## config.mk

```make
export PLATFORM = asap7
export DESIGN_NAME = alu_ctrl
export DESIGN_NICKNAME = d
export VERILOG_FILES = /design/src/rtl/alu_ctrl.sv
export SDC_FILE = /design/constraint.sdc
export NUM_CORES = 1
export LEC_CHECK = 0
export ABC_CLOCK_PERIOD_IN_PS = 2460
export BUFFER_PORTS_ARGS = -buffer_cell BUFx3_ASAP7_75t_R
export CORE_UTILIZATION = 63
export CORNER = TC
export CTS_CLUSTER_SIZE = 28
export DETAILED_ROUTE_END_ITERATION = 8
export MAX_ROUTING_LAYER = M5
export PLACE_DENSITY = 0.87
export REMOVE_ABC_BUFFERS = 1
export SLEW_MARGIN = 40
export SYNTH_ARGS = -nofsm -noshare
export SYNTH_HDL_FRONTEND = slang
export SYNTH_SLANG_ARGS = --single-unit
```

## constraint.sdc

```tcl
# times in ps, capacitances in fF
create_clock -name clk -period 2460 [get_ports clk]
set_input_delay 246 -clock clk [delete_from_list [all_inputs] [get_ports clk]]
set_output_delay 246 -clock clk [all_outputs]
set_load 1 [all_outputs]
```

## src/rtl/alu_ctrl.sv

```systemverilog
`default_nettype none
// ============================================================================
//  Module      : alu_ctrl
//  Description : Command front-end for a combinational 32-bit ALU. It reads
//                operands from a small register file, captures the ALU result
//                and flags, writes the result back, and returns a response.
//  Revision    : 1.0
// ============================================================================
module alu_ctrl #(
    parameter int NREGS = 4,
    parameter int RW    = 2
) (
    input  logic          clk,
    input  logic          rst,
    input  logic          cmd_valid,
    output logic          cmd_ready,
    input  logic [3:0]    cmd_op,
    input  logic [RW-1:0] cmd_rd,
    input  logic [RW-1:0] cmd_rs1,
    input  logic [RW-1:0] cmd_rs2,
    input  logic          cmd_use_imm,
    input  logic [31:0]   cmd_imm,
    output logic [31:0]   alu_a,
    output logic [31:0]   alu_b,
    output logic [3:0]    alu_op,
    input  logic [31:0]   alu_y,
    input  logic          alu_o,
    input  logic          alu_c,
    input  logic          alu_z,
    input  logic          alu_n,
    output logic          rsp_valid,
    input  logic          rsp_ready,
    output logic [31:0]   rsp_data,
    output logic [3:0]    rsp_flags,
    output logic [3:0]    flags_q
);

    localparam logic [3:0] c_op_read = 4'hF;

    typedef enum logic [1:0] {
        ST_IDLE = 2'd0,
        ST_EXEC = 2'd1,
        ST_RESP = 2'd2
    } state_t;

    state_t          r_state;
    state_t          w_state_nxt;
    logic [31:0]     r_regs [NREGS];
    logic [RW-1:0]   r_rd;
    logic            r_is_read;
    logic            w_accept;
    logic [3:0]      w_alu_flags;

    assign cmd_ready   = (r_state == ST_IDLE) && !rst;
    assign rsp_valid   = (r_state == ST_RESP);
    assign w_accept    = cmd_valid && cmd_ready;
    assign w_alu_flags = {alu_o, alu_c, alu_z, alu_n};

    always_comb begin
        w_state_nxt = r_state;
        case (r_state)
            ST_IDLE: if (w_accept)  w_state_nxt = ST_EXEC;
            ST_EXEC:                w_state_nxt = ST_RESP;
            ST_RESP: if (rsp_ready) w_state_nxt = ST_IDLE;
            default:                w_state_nxt = ST_IDLE;
        endcase
    end

    always_ff @(posedge clk or posedge rst) begin
        if (rst) begin
            r_state   <= ST_IDLE;
            for (int i = 0; i < NREGS; i++) r_regs[i] <= '0;
            alu_a     <= '0;
            alu_b     <= '0;
            alu_op    <= 4'h0;
            r_rd      <= '0;
            r_is_read <= 1'b0;
            rsp_data  <= '0;
            rsp_flags <= '0;
            flags_q   <= '0;
        end else begin
            r_state <= w_state_nxt;
            // Operands are captured at accept, so rd may alias rs1/rs2 safely.
            if (w_accept) begin
                alu_a     <= r_regs[cmd_rs1];
                alu_b     <= cmd_use_imm ? cmd_imm : r_regs[cmd_rs2];
                alu_op    <= cmd_op;
                r_rd      <= cmd_rd;
                r_is_read <= (cmd_op == c_op_read);
            end
            if (r_state == ST_EXEC) begin
                if (r_is_read) begin
                    rsp_data  <= alu_a;
                    rsp_flags <= flags_q;
                end else begin
                    r_regs[r_rd] <= alu_y;
                    flags_q      <= w_alu_flags;
                    rsp_data     <= alu_y;
                    rsp_flags    <= w_alu_flags;
                end
            end
        end
    end

endmodule
`default_nettype wire
```

# [Word level (Yosys, flattened, before mapping)]
# Index checks and enable logic that the tools add are counted.
[word_totals] regBits=237 out_inout_bits=110 wordCells=46
[classes] order_cmp=4 eq_ne=5 muxes=14 n_bitwise=4 n_reduce_logical=7
[op_table] operator="$mux 32" n=7
[op_table] operator="$bmux 32 s2" n=2
[op_table] operator="$bwmux 128" n=1
[op_table] operator="$demux 32 s2" n=1
[op_table] operator="$ge 3x3->1 const B" n=3
[op_table] operator="$not 2->3" n=3
[op_table] operator="$pmux 2 s3" n=1
[op_table] operator="$eq 4x4->1 const B" n=1
[op_table] operator="$mux 2" n=2
[op_table] operator="$reduce_and 2->1" n=2
[op_table] operator="$logic_and 1x1->1" n=3
[op_table] operator="$lt 3x1->1 const B" n=1
[op_table] operator="$eq 2x1->1 const B" n=1
[op_table] operator="$eq 2x2->1 const B" n=1
[op_table] operator="$logic_not 2->1" n=1
[op_table] operator="$ne 2x1->1 const B" n=1
[op_table] operator="$ne 2x2->1 const B" n=1
[op_table] operator="$logic_not 1->1" n=1
[op_table] operator="$not 1->1" n=1

# [Depth between registers and ports, before layout]
# Gate-level depths: netlist (run 1).
[logic_depth] word_depth=6 depth_mapped=7

# [Worst setup path before layout (run 1)]
# Ideal clock, no wire load.
[synth_path] kind="input to output" start="in rst" end="out cmd_ready" arrival_ps=1056.4 required_time_ps=2214.0 setup_slack_ps=1157.6 stages=2 n_path_buf=0 cell_sequence="INVx1 AND3x1"
[synth_via] elab_chain_cells=2
[synth_rtl] element="start, declared" line_no="14" source="input logic rst,"
[synth_rtl] element="$logic_not 1->1 (no line)"
[synth_rtl] element="$logic_and 1x1->1" line_no="54" source="assign cmd_ready = (r_state == ST_IDLE) && !rst;"
[synth_rtl] element="end, declared" line_no="16" source="output logic cmd_ready,"
# Every way passes these cells.

# [Worst setup path in the final report (run 1)]
# Ends and elaborated chain as after synthesis.

==> results_dict.tcl, run 1 <==
set metrics [dict create \
    outcome "finished clean" \
    p_leak_nw 155 \
    area_growth_pct 17.7 \
    ant_nets 0 \
    tritoncts "done" \
    drt_pass1_iterations 4 \
    cpMaxStageDelayCell "AND3x1" \
    grt_pass1_vias 12700 \
    port_buffers 192 \
    finalHoldViolations 0 \
    path_cells "BUFx3 > INVx5 > AND3x1 > BUFx3" \
    power_density_nw_per_um2 2330 \
    cts-htree-levels 1 \
    insertion_delay_ps 100 \
    clk_pin_slew_ps 16 \
    yosys.area_share.xor_xnor 0 \
    post_drt_wl_per_cell_microns 2.26 \
    grt_pass1_wl_mm 6.45 \
    drive_gt1_frac 0.393 \
    ios 193 \
    fin_crit_sh 0.239 \
    synth_fa_ha_area_frac 0 \
    drc 0 \
    endpoint_kind "primary output" \
    synth_comb_area_leader "compound AO/OA/AOI/OAI gates" \
    fin_tns_setup_ps 0 \
    setup_viol 0 \
    synth_compound_area_frac 0.252 \
    ys_seq_area_frac 0.475 \
    avgSynthCellArea_sq_um 0.143 \
    cap_violations 0 \
    die_width_microns 19.3 \
    n_antenna_cell 0 \
    slew_viol_final 0 \
    detailroute.via_count 13900 \
    crit_type "primary input to primary output" \
    grt_max_degree 104 \
    clkSinkCount 237 \
    clock.fmax_ghz 1.70 \
    cts_root_buffer "BUFx4" \
    cp_max_fo 28 \
    row_count 63 \
    crit_path_max_incr_delay_ps 31 \
    cts_buffer_depth 3 \
    skew_ps 7.35 \
    path_common_cell "BUFx3" \
    max-slew-margin-rel 0.411 \
    yosys_warnings 1 \
    die_area_sq_um 373 \
    start_util 0.643 \
    tightest_slew_ps 189 \
    rsz0062_at_grt "false" \
    whs_ps 57.4 \
    gp_congestion 0.594 \
    vias_per_cell 7.52 \
    start_kind "primary input" \
    ys_seq_elements 237 \
    nNetsFinal 1786 \
    period_needed_ps 588 \
    cts_made_buffers 28 \
    cts_hold_buf 0 \
    syn_area_sq_um 189 \
    hold_path.class "flop to flop" \
    wl_mm 4.17 \
    core_area_sq_um 294 \
    cts_resized 0 \
    grtUsageTotal 0.175 \
    synth_cells 1326 \
    dp_hpwl_mm 2.58 \
    arrival_ps 342 \
    ir_worst_vdd_uv 977 \
    yosys.area_share.simple 0.174 \
    drt-initial-drc-count 361 \
    required_ps 2214 \
    synth_cell_types 25 \
    postCtsSetupRepairBufs 0 \
    die_y_microns 19.3 \
    grt_overflow 0 \
]
cell type report:
class                   count  area, sq um
multi-input cells         802         80.5
flip-flops and latches    237         89.8
repair buffers            218         22.2
fillers                  1418         71.4
inverters                 179         8.05
well taps                 126         3.67
tie cells                 237         10.4
clock buffers              51         7.87
where the power goes:
part	internal, mW	switching (mW)
Sequential	0.184	0.0422
Combinational	0.115	0.0773
Clock	0.0597	0.0397
Yosys cell counts:
library cell  instances  share of area
AND2x2                2        0.00093
AND3x1                1        0.00046
AND5x1                1        0.00062
AO21x1                8         0.0037
AO21x2                1        0.00054
AO22x2               32          0.025
AOI21x1              25          0.015
BUFx12f               6         0.0083
BUFx2                54          0.021
BUFx3                25          0.012
BUFx4f                6         0.0037
BUFx6f               16          0.012
DFFASRHQNx1         237           0.48
INVx1               175          0.040
INVx2                 2        0.00062
INVx3                 1        0.00039
INVx6                 1        0.00062
NAND2x1             295           0.14
OA211x2             160          0.099
OA21x2              202           0.11
OR2x2                 5         0.0023
OR3x1                65          0.030
OR4x1                 3         0.0016
OR5x1                 2         0.0012
TIEHIx1               1        0.00023
cells by family (layout without fill, tap and decap cells):
| logic type | Yosys count | in the layout |
|---|---|---|
| flops | 237 | 237 |
| simple gates | 374 | 374 |
| compound gates | 428 | 428 |
| other cells | 1 | 237 |
| buf+inv | 286 | 448 |
flip-flops by register name, indices dropped and copies added, names as in the netlist:
signal     count
r_regs       128
alu_a         32
alu_b         32
rsp_data      32
alu_op         4
flags_q        4
r_rd           2
r_state        2
r_is_read      1
worst paths after layout:
check / from / end / slack, ps / depth (start not counted)
worst min register to register: rsp_data[12] / rsp_data[12] / 57 / 1
max in group asynchronous: rst / r_regs[39] / 2099 / 6
worst min-delay path: rsp_data[12] / rsp_data[12] / 57 / 1
worst max register to register: r_is_read / r_regs[112] / 2077 / 7
min in group asynchronous: rst / alu_b[0] / 155 / 2
worst max-delay path: rst / cmd_ready / 1872 / 4
cell usage in the layout, fill, tap and decap left out, drive strengths merged:
cell       Yosys  routed
AND2           2       2
AND3           1       1
AND5           1       1
AO21           9       9
AO22          32      32
AOI21         25      25
BUF          107     269
DFFASRHQN    237     237
INV          179     179
NAND2        295     295
OA21         202     202
OA211        160     160
OR2            5       5
OR3           65      65
OR4            3       3
OR5            2       2
TIEHI          1     237
worst max-delay path, delay by kind of cell:
kind	cells	cell delay (ps)
buffers and inverters	3	63
AND/OR/NAND/NOR	1	31
layer usage:
metal / up-vias / wire [microns] / global-route usage / share of wire
M4: 152 / 691 / 0.0323 / 0.17
M5: 0 / 131 / 0.0235 / 0.031
M6: 0 / 0 / - / 0
M1: 4928 / - / - / -
M2: 7592 / 1330 / 0.325 / 0.32
M3: 1238 / 2020 / 0.276 / 0.48
M7: - / 0 / - / 0
metrics by stage:
step                cell area [sq um]  worst slack [ps]  power [mW]  utilization  cells
floorplan                         189              1158       0.368            -   1455
global placement                  210              1793       0.413        0.715   1785
detailed placement                213              1813       0.418        0.726   1795
CTS                               221              1813       0.517        0.753   1846
global route                      223              1869       0.534        0.757   1850
finish                            223              1872       0.518        0.757   1850
(Power assumes the default switching activity.)
==> inputs of run 2 (changes only) <==
ABC_AREA = 1   (was not set)
ABC_CLOCK_PERIOD_IN_PS = 580   (was 2460)
CORE_UTILIZATION = 60   (was 63)
PLACE_DENSITY = 0.83   (was 0.87)
clock period = 580 ps   (was 2460 ps; I/O delays follow)
==> run 2 against run 1 <==
Effect of this change: clock skew decreased by 0.11 ps; final area increased by 25%; clock power increased to 4.4 times the previous value; flip-flop and latch count unchanged; setup slack got worse by 1700 ps; synthesized area increased by 22%; non-clock buffer count increased by 176; wire length increased by 32%; critical path type is now flop to flop; sequential power increased to 4.0 times the previous value; largest power group is now combinational logic; synthesized cell count increased by 37%; hold slack got worse by 53 ps; largest cell class is now multi-input gates; first-iteration DRC count decreased by 15%.
==> results_dict.tcl, run 2 <==
set metrics [dict create \
    synth_area_leaders "DFFASRHQNx1 39%, NAND2x1 14%, OAI21x1 6.8%, NAND3x1 6.7%, AOI21x1 6.5%" \
    arrival_ps 509 \
    fill_cells 1891 \
    synthFlopType "DFFASRHQNx1" \
    place_area_sq_um 255 \
    insertion_delay_ps 105 \
    design_area_sq_um 279 \
    place_ws_ps 139 \
    slew_viol_final 0 \
    gr-max-usage-layer "M2" \
    area_growth_pct 21.2 \
    yosys.area.top_type "DFFASRHQNx1" \
    finalHoldViolations 0 \
    start_util 0.606 \
    core_area_sq_um 380 \
    tritoncts "done" \
    row_count 72 \
    cp_max_fo 44 \
    fin_crit_sh 0.738 \
    grt_overflow 0 \
    synth_cells 1814 \
    final_cell_mix "361 x NAND2x1, 306 x INVx1, 237 x DFFASRHQNx1, 237 x TIEHIx1, 209 x BUFx3" \
    clock.fmax_ghz 2.34 \
    yosysTopAreaCellShare 0.390 \
    m3_usage 0.320 \
    endpoint_kind "flop" \
    power_density_nw_per_um2 8570 \
    yosysMostFrequentCell "NAND2x1" \
    ios 193 \
    grt_pass1_wl_mm 8.57 \
    die_y_microns 21.6 \
    drt_pass1_iterations 6 \
    vias_per_cell 7.01 \
    start_kind "flop" \
    cpMaxStageDelayCell "DFFASRHQNx1" \
    path_cells "NAND3x2 > INVx3 > BUFx12 > NAND2x2 > BUFx6f > OAI21x1 > NAND2x1" \
    cap_violations 0 \
    layout_commonest_cell "NAND2x1" \
    outcome "finished clean" \
    drt-initial-drc-count 308 \
    hold_path.class "primary input to flop" \
    async_reset_ff_frac 1.00 \
    avgSynthCellArea_sq_um 0.127 \
    die_width_microns 21.6 \
    skew_ps 7.24 \
    m2_usage 0.322 \
    drc 0 \
    wl_mm 5.50 \
    regMostFlops "r_regs" \
    rr_startpoint "r_state[1]" \
    utilization 0.734 \
    ir_worst_vdd_uv 3240 \
    grt.m4_usage 0.0289 \
    ys_seq_area_frac 0.390 \
    dp_hpwl_mm 3.41 \
    tightest_slew_ps 180 \
    yosys_warnings 1 \
    startpoint "r_state[1]" \
    whs_ps 4.52 \
    required_ps 661 \
    grt_pass1_vias 16400 \
    gp_congestion 0.590 \
    largest_reg_flops 128 \
    min_from "alu_y[1]" \
    crit_type "flop to flop" \
    max-slew-margin-rel 0.438 \
    postCtsSetupRepairBufs 0 \
    post_drt_wl_per_cell_microns 2.20 \
    drive_gt1_frac 0.210 \
    p_total_mw 2.39 \
    crit_path_max_incr_delay_ps 80 \
    grtUsageTotal 0.187 \
    path_delay_family "buffers and inverters" \
    dp.cells 2281 \
    n_antenna_cell 0 \
    clk_pin_slew_ps 16 \
    detailroute.via_count 17500 \
    fin_tns_setup_ps 0 \
    cts-htree-levels 1 \
    period_needed_ps 428 \
    cts_buffer_depth 3 \
    clkSinkCount 237 \
    path_buf_inv 3 \
    synth_cell_types 22 \
    syn_area_sq_um 230 \
    rsz0062_at_grt "false" \
    ys_top_cells_by_count "361 x NAND2x1, 313 x INVx1, 237 x DFFASRHQNx1" \
    ys_seq_elements 237 \
    port_buffers 192 \
    ant_nets 0 \
    p_leak_nw 184 \
    die_area_sq_um 466 \
    worst_slack_ps 152 \
    layoutNonFillerInstCount 2500 \
    cts_made_buffers 29 \
    cts_root_buffer "BUFx4" \
    setup_viol 0 \
    nNetsFinal 2419 \
    grt_max_degree 75 \
]
-- run 2: power breakdown --
part           internal [mW]  leakage [nW]  switching, mW
sequential             0.768          41.6          0.127
combinational          0.425           132          0.636
clock                  0.253          10.6          0.182
-- run 2: repair_timing --
action	4_1_cts	5_1_grt
gates resized for setup	0	0
hold endpoints to repair	273	33
hold buffers	133	20
-- run 2: final timing paths --
| path | end | slack, ps | cells past startpoint |
|---|---|---|---|
| worst min-delay path | r_regs[33] | 5 | 5 |
| worst max-delay path | r_regs[9] | 152 | 7 |
| worst max register to register | r_regs[9] | 152 | 7 |
| max in group asynchronous | r_regs[60] | 348 | 8 |
| worst min register to register | rsp_data[16] | 57 | 1 |
| min in group asynchronous | rsp_data[22] | 21 | 5 |
-- run 2: kinds of logic (layout without fill, tap and decap cells) --
| group | count (synthesis) | in the layout | synth area share |
|---|---|---|---|
| flops | 237 | 237 | 0.390 |
| other cells | 1 | 237 | 0.000190 |
| compound gates | 460 | 460 | 0.218 |
| simple gates | 661 | 661 | 0.283 |
| buf+inv | 455 | 761 | 0.108 |
-- run 2: area by class of cell --
class,instances,area (sq um),area share
inverter,316,14.1,0.0507
multi-input combinational,1121,115,0.414
clock buffer,48,7.67,0.0275
tie,237,10.4,0.0372
timing repair buffer,394,37.0,0.133
tap,144,4.20,0.0151
sequential,237,89.8,0.322
clock inverter,3,0.233,0.000837
-- run 2: tightest hold or removal path: cells and delay by family --
kind / cells / cell delay [ps]
buffers and inverters: 3 / 41
and+or+nand+nor: 2 / 25
-- run 2: per-layer routing --
metal	wire length [microns]	vias up
M4	746	172
M1	-	6466
M3	2910	1379
M5	137	0
M7	0	-
M6	0	0
M2	1710	9520
==> inputs of run 3 (changes only) <==
ABC_CLOCK_PERIOD_IN_PS = 360   (was 580)
CORE_UTILIZATION = 54   (was 60)
PLACE_DENSITY = 0.79   (was 0.83)
clock period = 360 ps   (was 580 ps; I/O delays follow)
==> run 3 against run 2 <==
Effect of this change: combinational power grew 63%; critical path type is now flop to primary output; clock power grew 56%; wire length grew 0.73%; setup slack lost 140 ps; largest power group unchanged.
==> results_dict.tcl, run 3 (same netlist as run 2, synthesis figures left out) <==
set metrics [dict create \
    wl_mm 5.54 \
    p_leak_nw 185 \
    rr_endpoint "r_regs[35]" \
    slew_viol_final 0 \
    worstSetupEndpoint "cmd_ready" \
    clk_pin_slew_ps 16 \
    die_y_microns 22.6 \
    power_density_nw_per_um2 13600 \
    rr_startpoint "r_state[1]" \
    cts_buffer_depth 3 \
    ios 193 \
    post_drt_wl_per_cell_microns 2.12 \
    crit_type "flop to primary output" \
    setup_viol 0 \
    hold_path.class "primary input to flop" \
    detailroute.via_count 17900 \
    fin_crit_sh 0.969 \
    final_cell_mix "361 x NAND2x1, 306 x INVx1, 271 x BUFx2" \
    startpoint "r_state[1]" \
    ant_nets 0 \
    vias_per_cell 6.84 \
    grt_pass1_wl_mm 8.65 \
    row_count 76 \
    max-slew-margin-rel 0.425 \
    clkSinkCount 237 \
    port_buffers 192 \
    drive_gt1_frac 0.244 \
    cts-htree-levels 1 \
    n_antenna_cell 0 \
    nNetsFinal 2529 \
    dp.cells 2300 \
    layout_commonest_cell "NAND2x1" \
    whs_ps 3.83 \
    arrival_ps 313 \
    outcome "finished clean" \
    tightest_slew_ps 184 \
    endpoint_kind "primary output" \
    insertion_delay_ps 106 \
    largest_reg_flops 128 \
    ir_worst_vdd_uv 4850 \
    fin_tns_setup_ps 0 \
    required_ps 324 \
    utilization 0.673 \
    grt_pass1_vias 16700 \
    finalHoldViolations 0 \
    die_area_sq_um 513 \
    grtUsageTotal 0.170 \
    start_kind "flop" \
    cp_max_fo 33 \
    r2r_cells 6 \
    gp_congestion 0.594 \
    grt_max_degree 124 \
    drc 0 \
    period_needed_ps 349 \
    dp_hpwl_mm 3.48 \
    drt-initial-drc-count 365 \
    area_growth_pct 23.5 \
    regMostFlops "r_regs" \
    layoutNonFillerInstCount 2616 \
    core_area_sq_um 422 \
    reg2reg_slack_ps 53 \
    cap_violations 0 \
    clock.fmax_ghz 2.87 \
    cts_root_buffer "BUFx4" \
    tritoncts "done" \
    drt_pass1_iterations 6 \
    skew_ps 7.29 \
    grt_overflow 0 \
    die_width_microns 22.6 \
    rsz0062_at_grt "false" \
    start_util 0.545 \
    cts_made_buffers 29 \
]
-- run 3: cell count changes in the layout (fill, tap and decap cells not counted), sizes merged --
cell	previous run	this run
BUF	442	552
INV	319	317
-- run 3: layer usage --
layer / share of wire / vias to the layer above / GRT usage / wire [microns]
M1: - / 6684 / - / -
M2: 0.33 / 9768 / 0.300 / 1810
M3: 0.52 / 1269 / 0.285 / 2870
M4: 0.12 / 166 / 0.0252 / 692
M5: 0.029 / 0 / 0.0244 / 163
M6: 0 / 0 / - / 0
M7: 0 / - / - / 0
-- run 3: worst max-delay path, cell delays in order (launching register included) --
cell	delay (ps)
DFFASRHQNx1	69
AND3x1	43
BUFx10	46
BUFx3	33
-- run 3: through the flow --
step | total power [mW] | instance area, sq um | setup slack (ps)
after floorplan | 2.69 | 229 | -709
after global placement | 3.07 | 256 | 70.6
after detailed placement | 3.11 | 257 | 64.1
after CTS | 3.85 | 283 | 1.94
after global routing | 4.00 | 284 | 2.93
final | 3.86 | 284 | 11.0
-- run 3: area by class of cell --
type | count | area (sq um)
Clock buffer | 48 | 7.51
Clock inverter | 1 | 0.0729
Fill cell | 2191 | 138
Inverter | 316 | 14.1
Multi-Input combinational cell | 1121 | 115
Sequential cell | 237 | 89.8
Tap cell | 152 | 4.43
Tie cell | 237 | 10.4
Timing Repair Buffer | 504 | 42.4
-- run 3: worst min-delay path by stage --
stage	start	end	slack (ps)	cells past startpoint
global route	alu_y[7]	r_regs[7]	0.4	5
finish	cmd_rs2[1]	alu_b[19]	4	6
detailed placement	rst	alu_op[2]	49	2
CTS	alu_y[14]	r_regs[78]	0.08	5
floorplan	cmd_rd[0]	r_rd[0]	40	2
global placement	rst	alu_op[2]	49	2
-- run 3: repair_timing --
item | CTS | global route
gates resized for setup | 2 | 0
hold endpoints to repair | 244 | 47
setup buffers | 0 | 3
hold buffers | 251 | 12
setup endpoints to repair | 1 | 1
-- run 3: report_power, final --
| group | total [mW] | internal [mW] | switching (mW) |
|---|---|---|---|
| registers | 1.44 | 1.24 | 0.206 |
| logic | 1.73 | 0.708 | 1.03 |
| clock network | 0.678 | 0.394 | 0.284 |
| total | 3.86 | 2.34 | 1.52 |
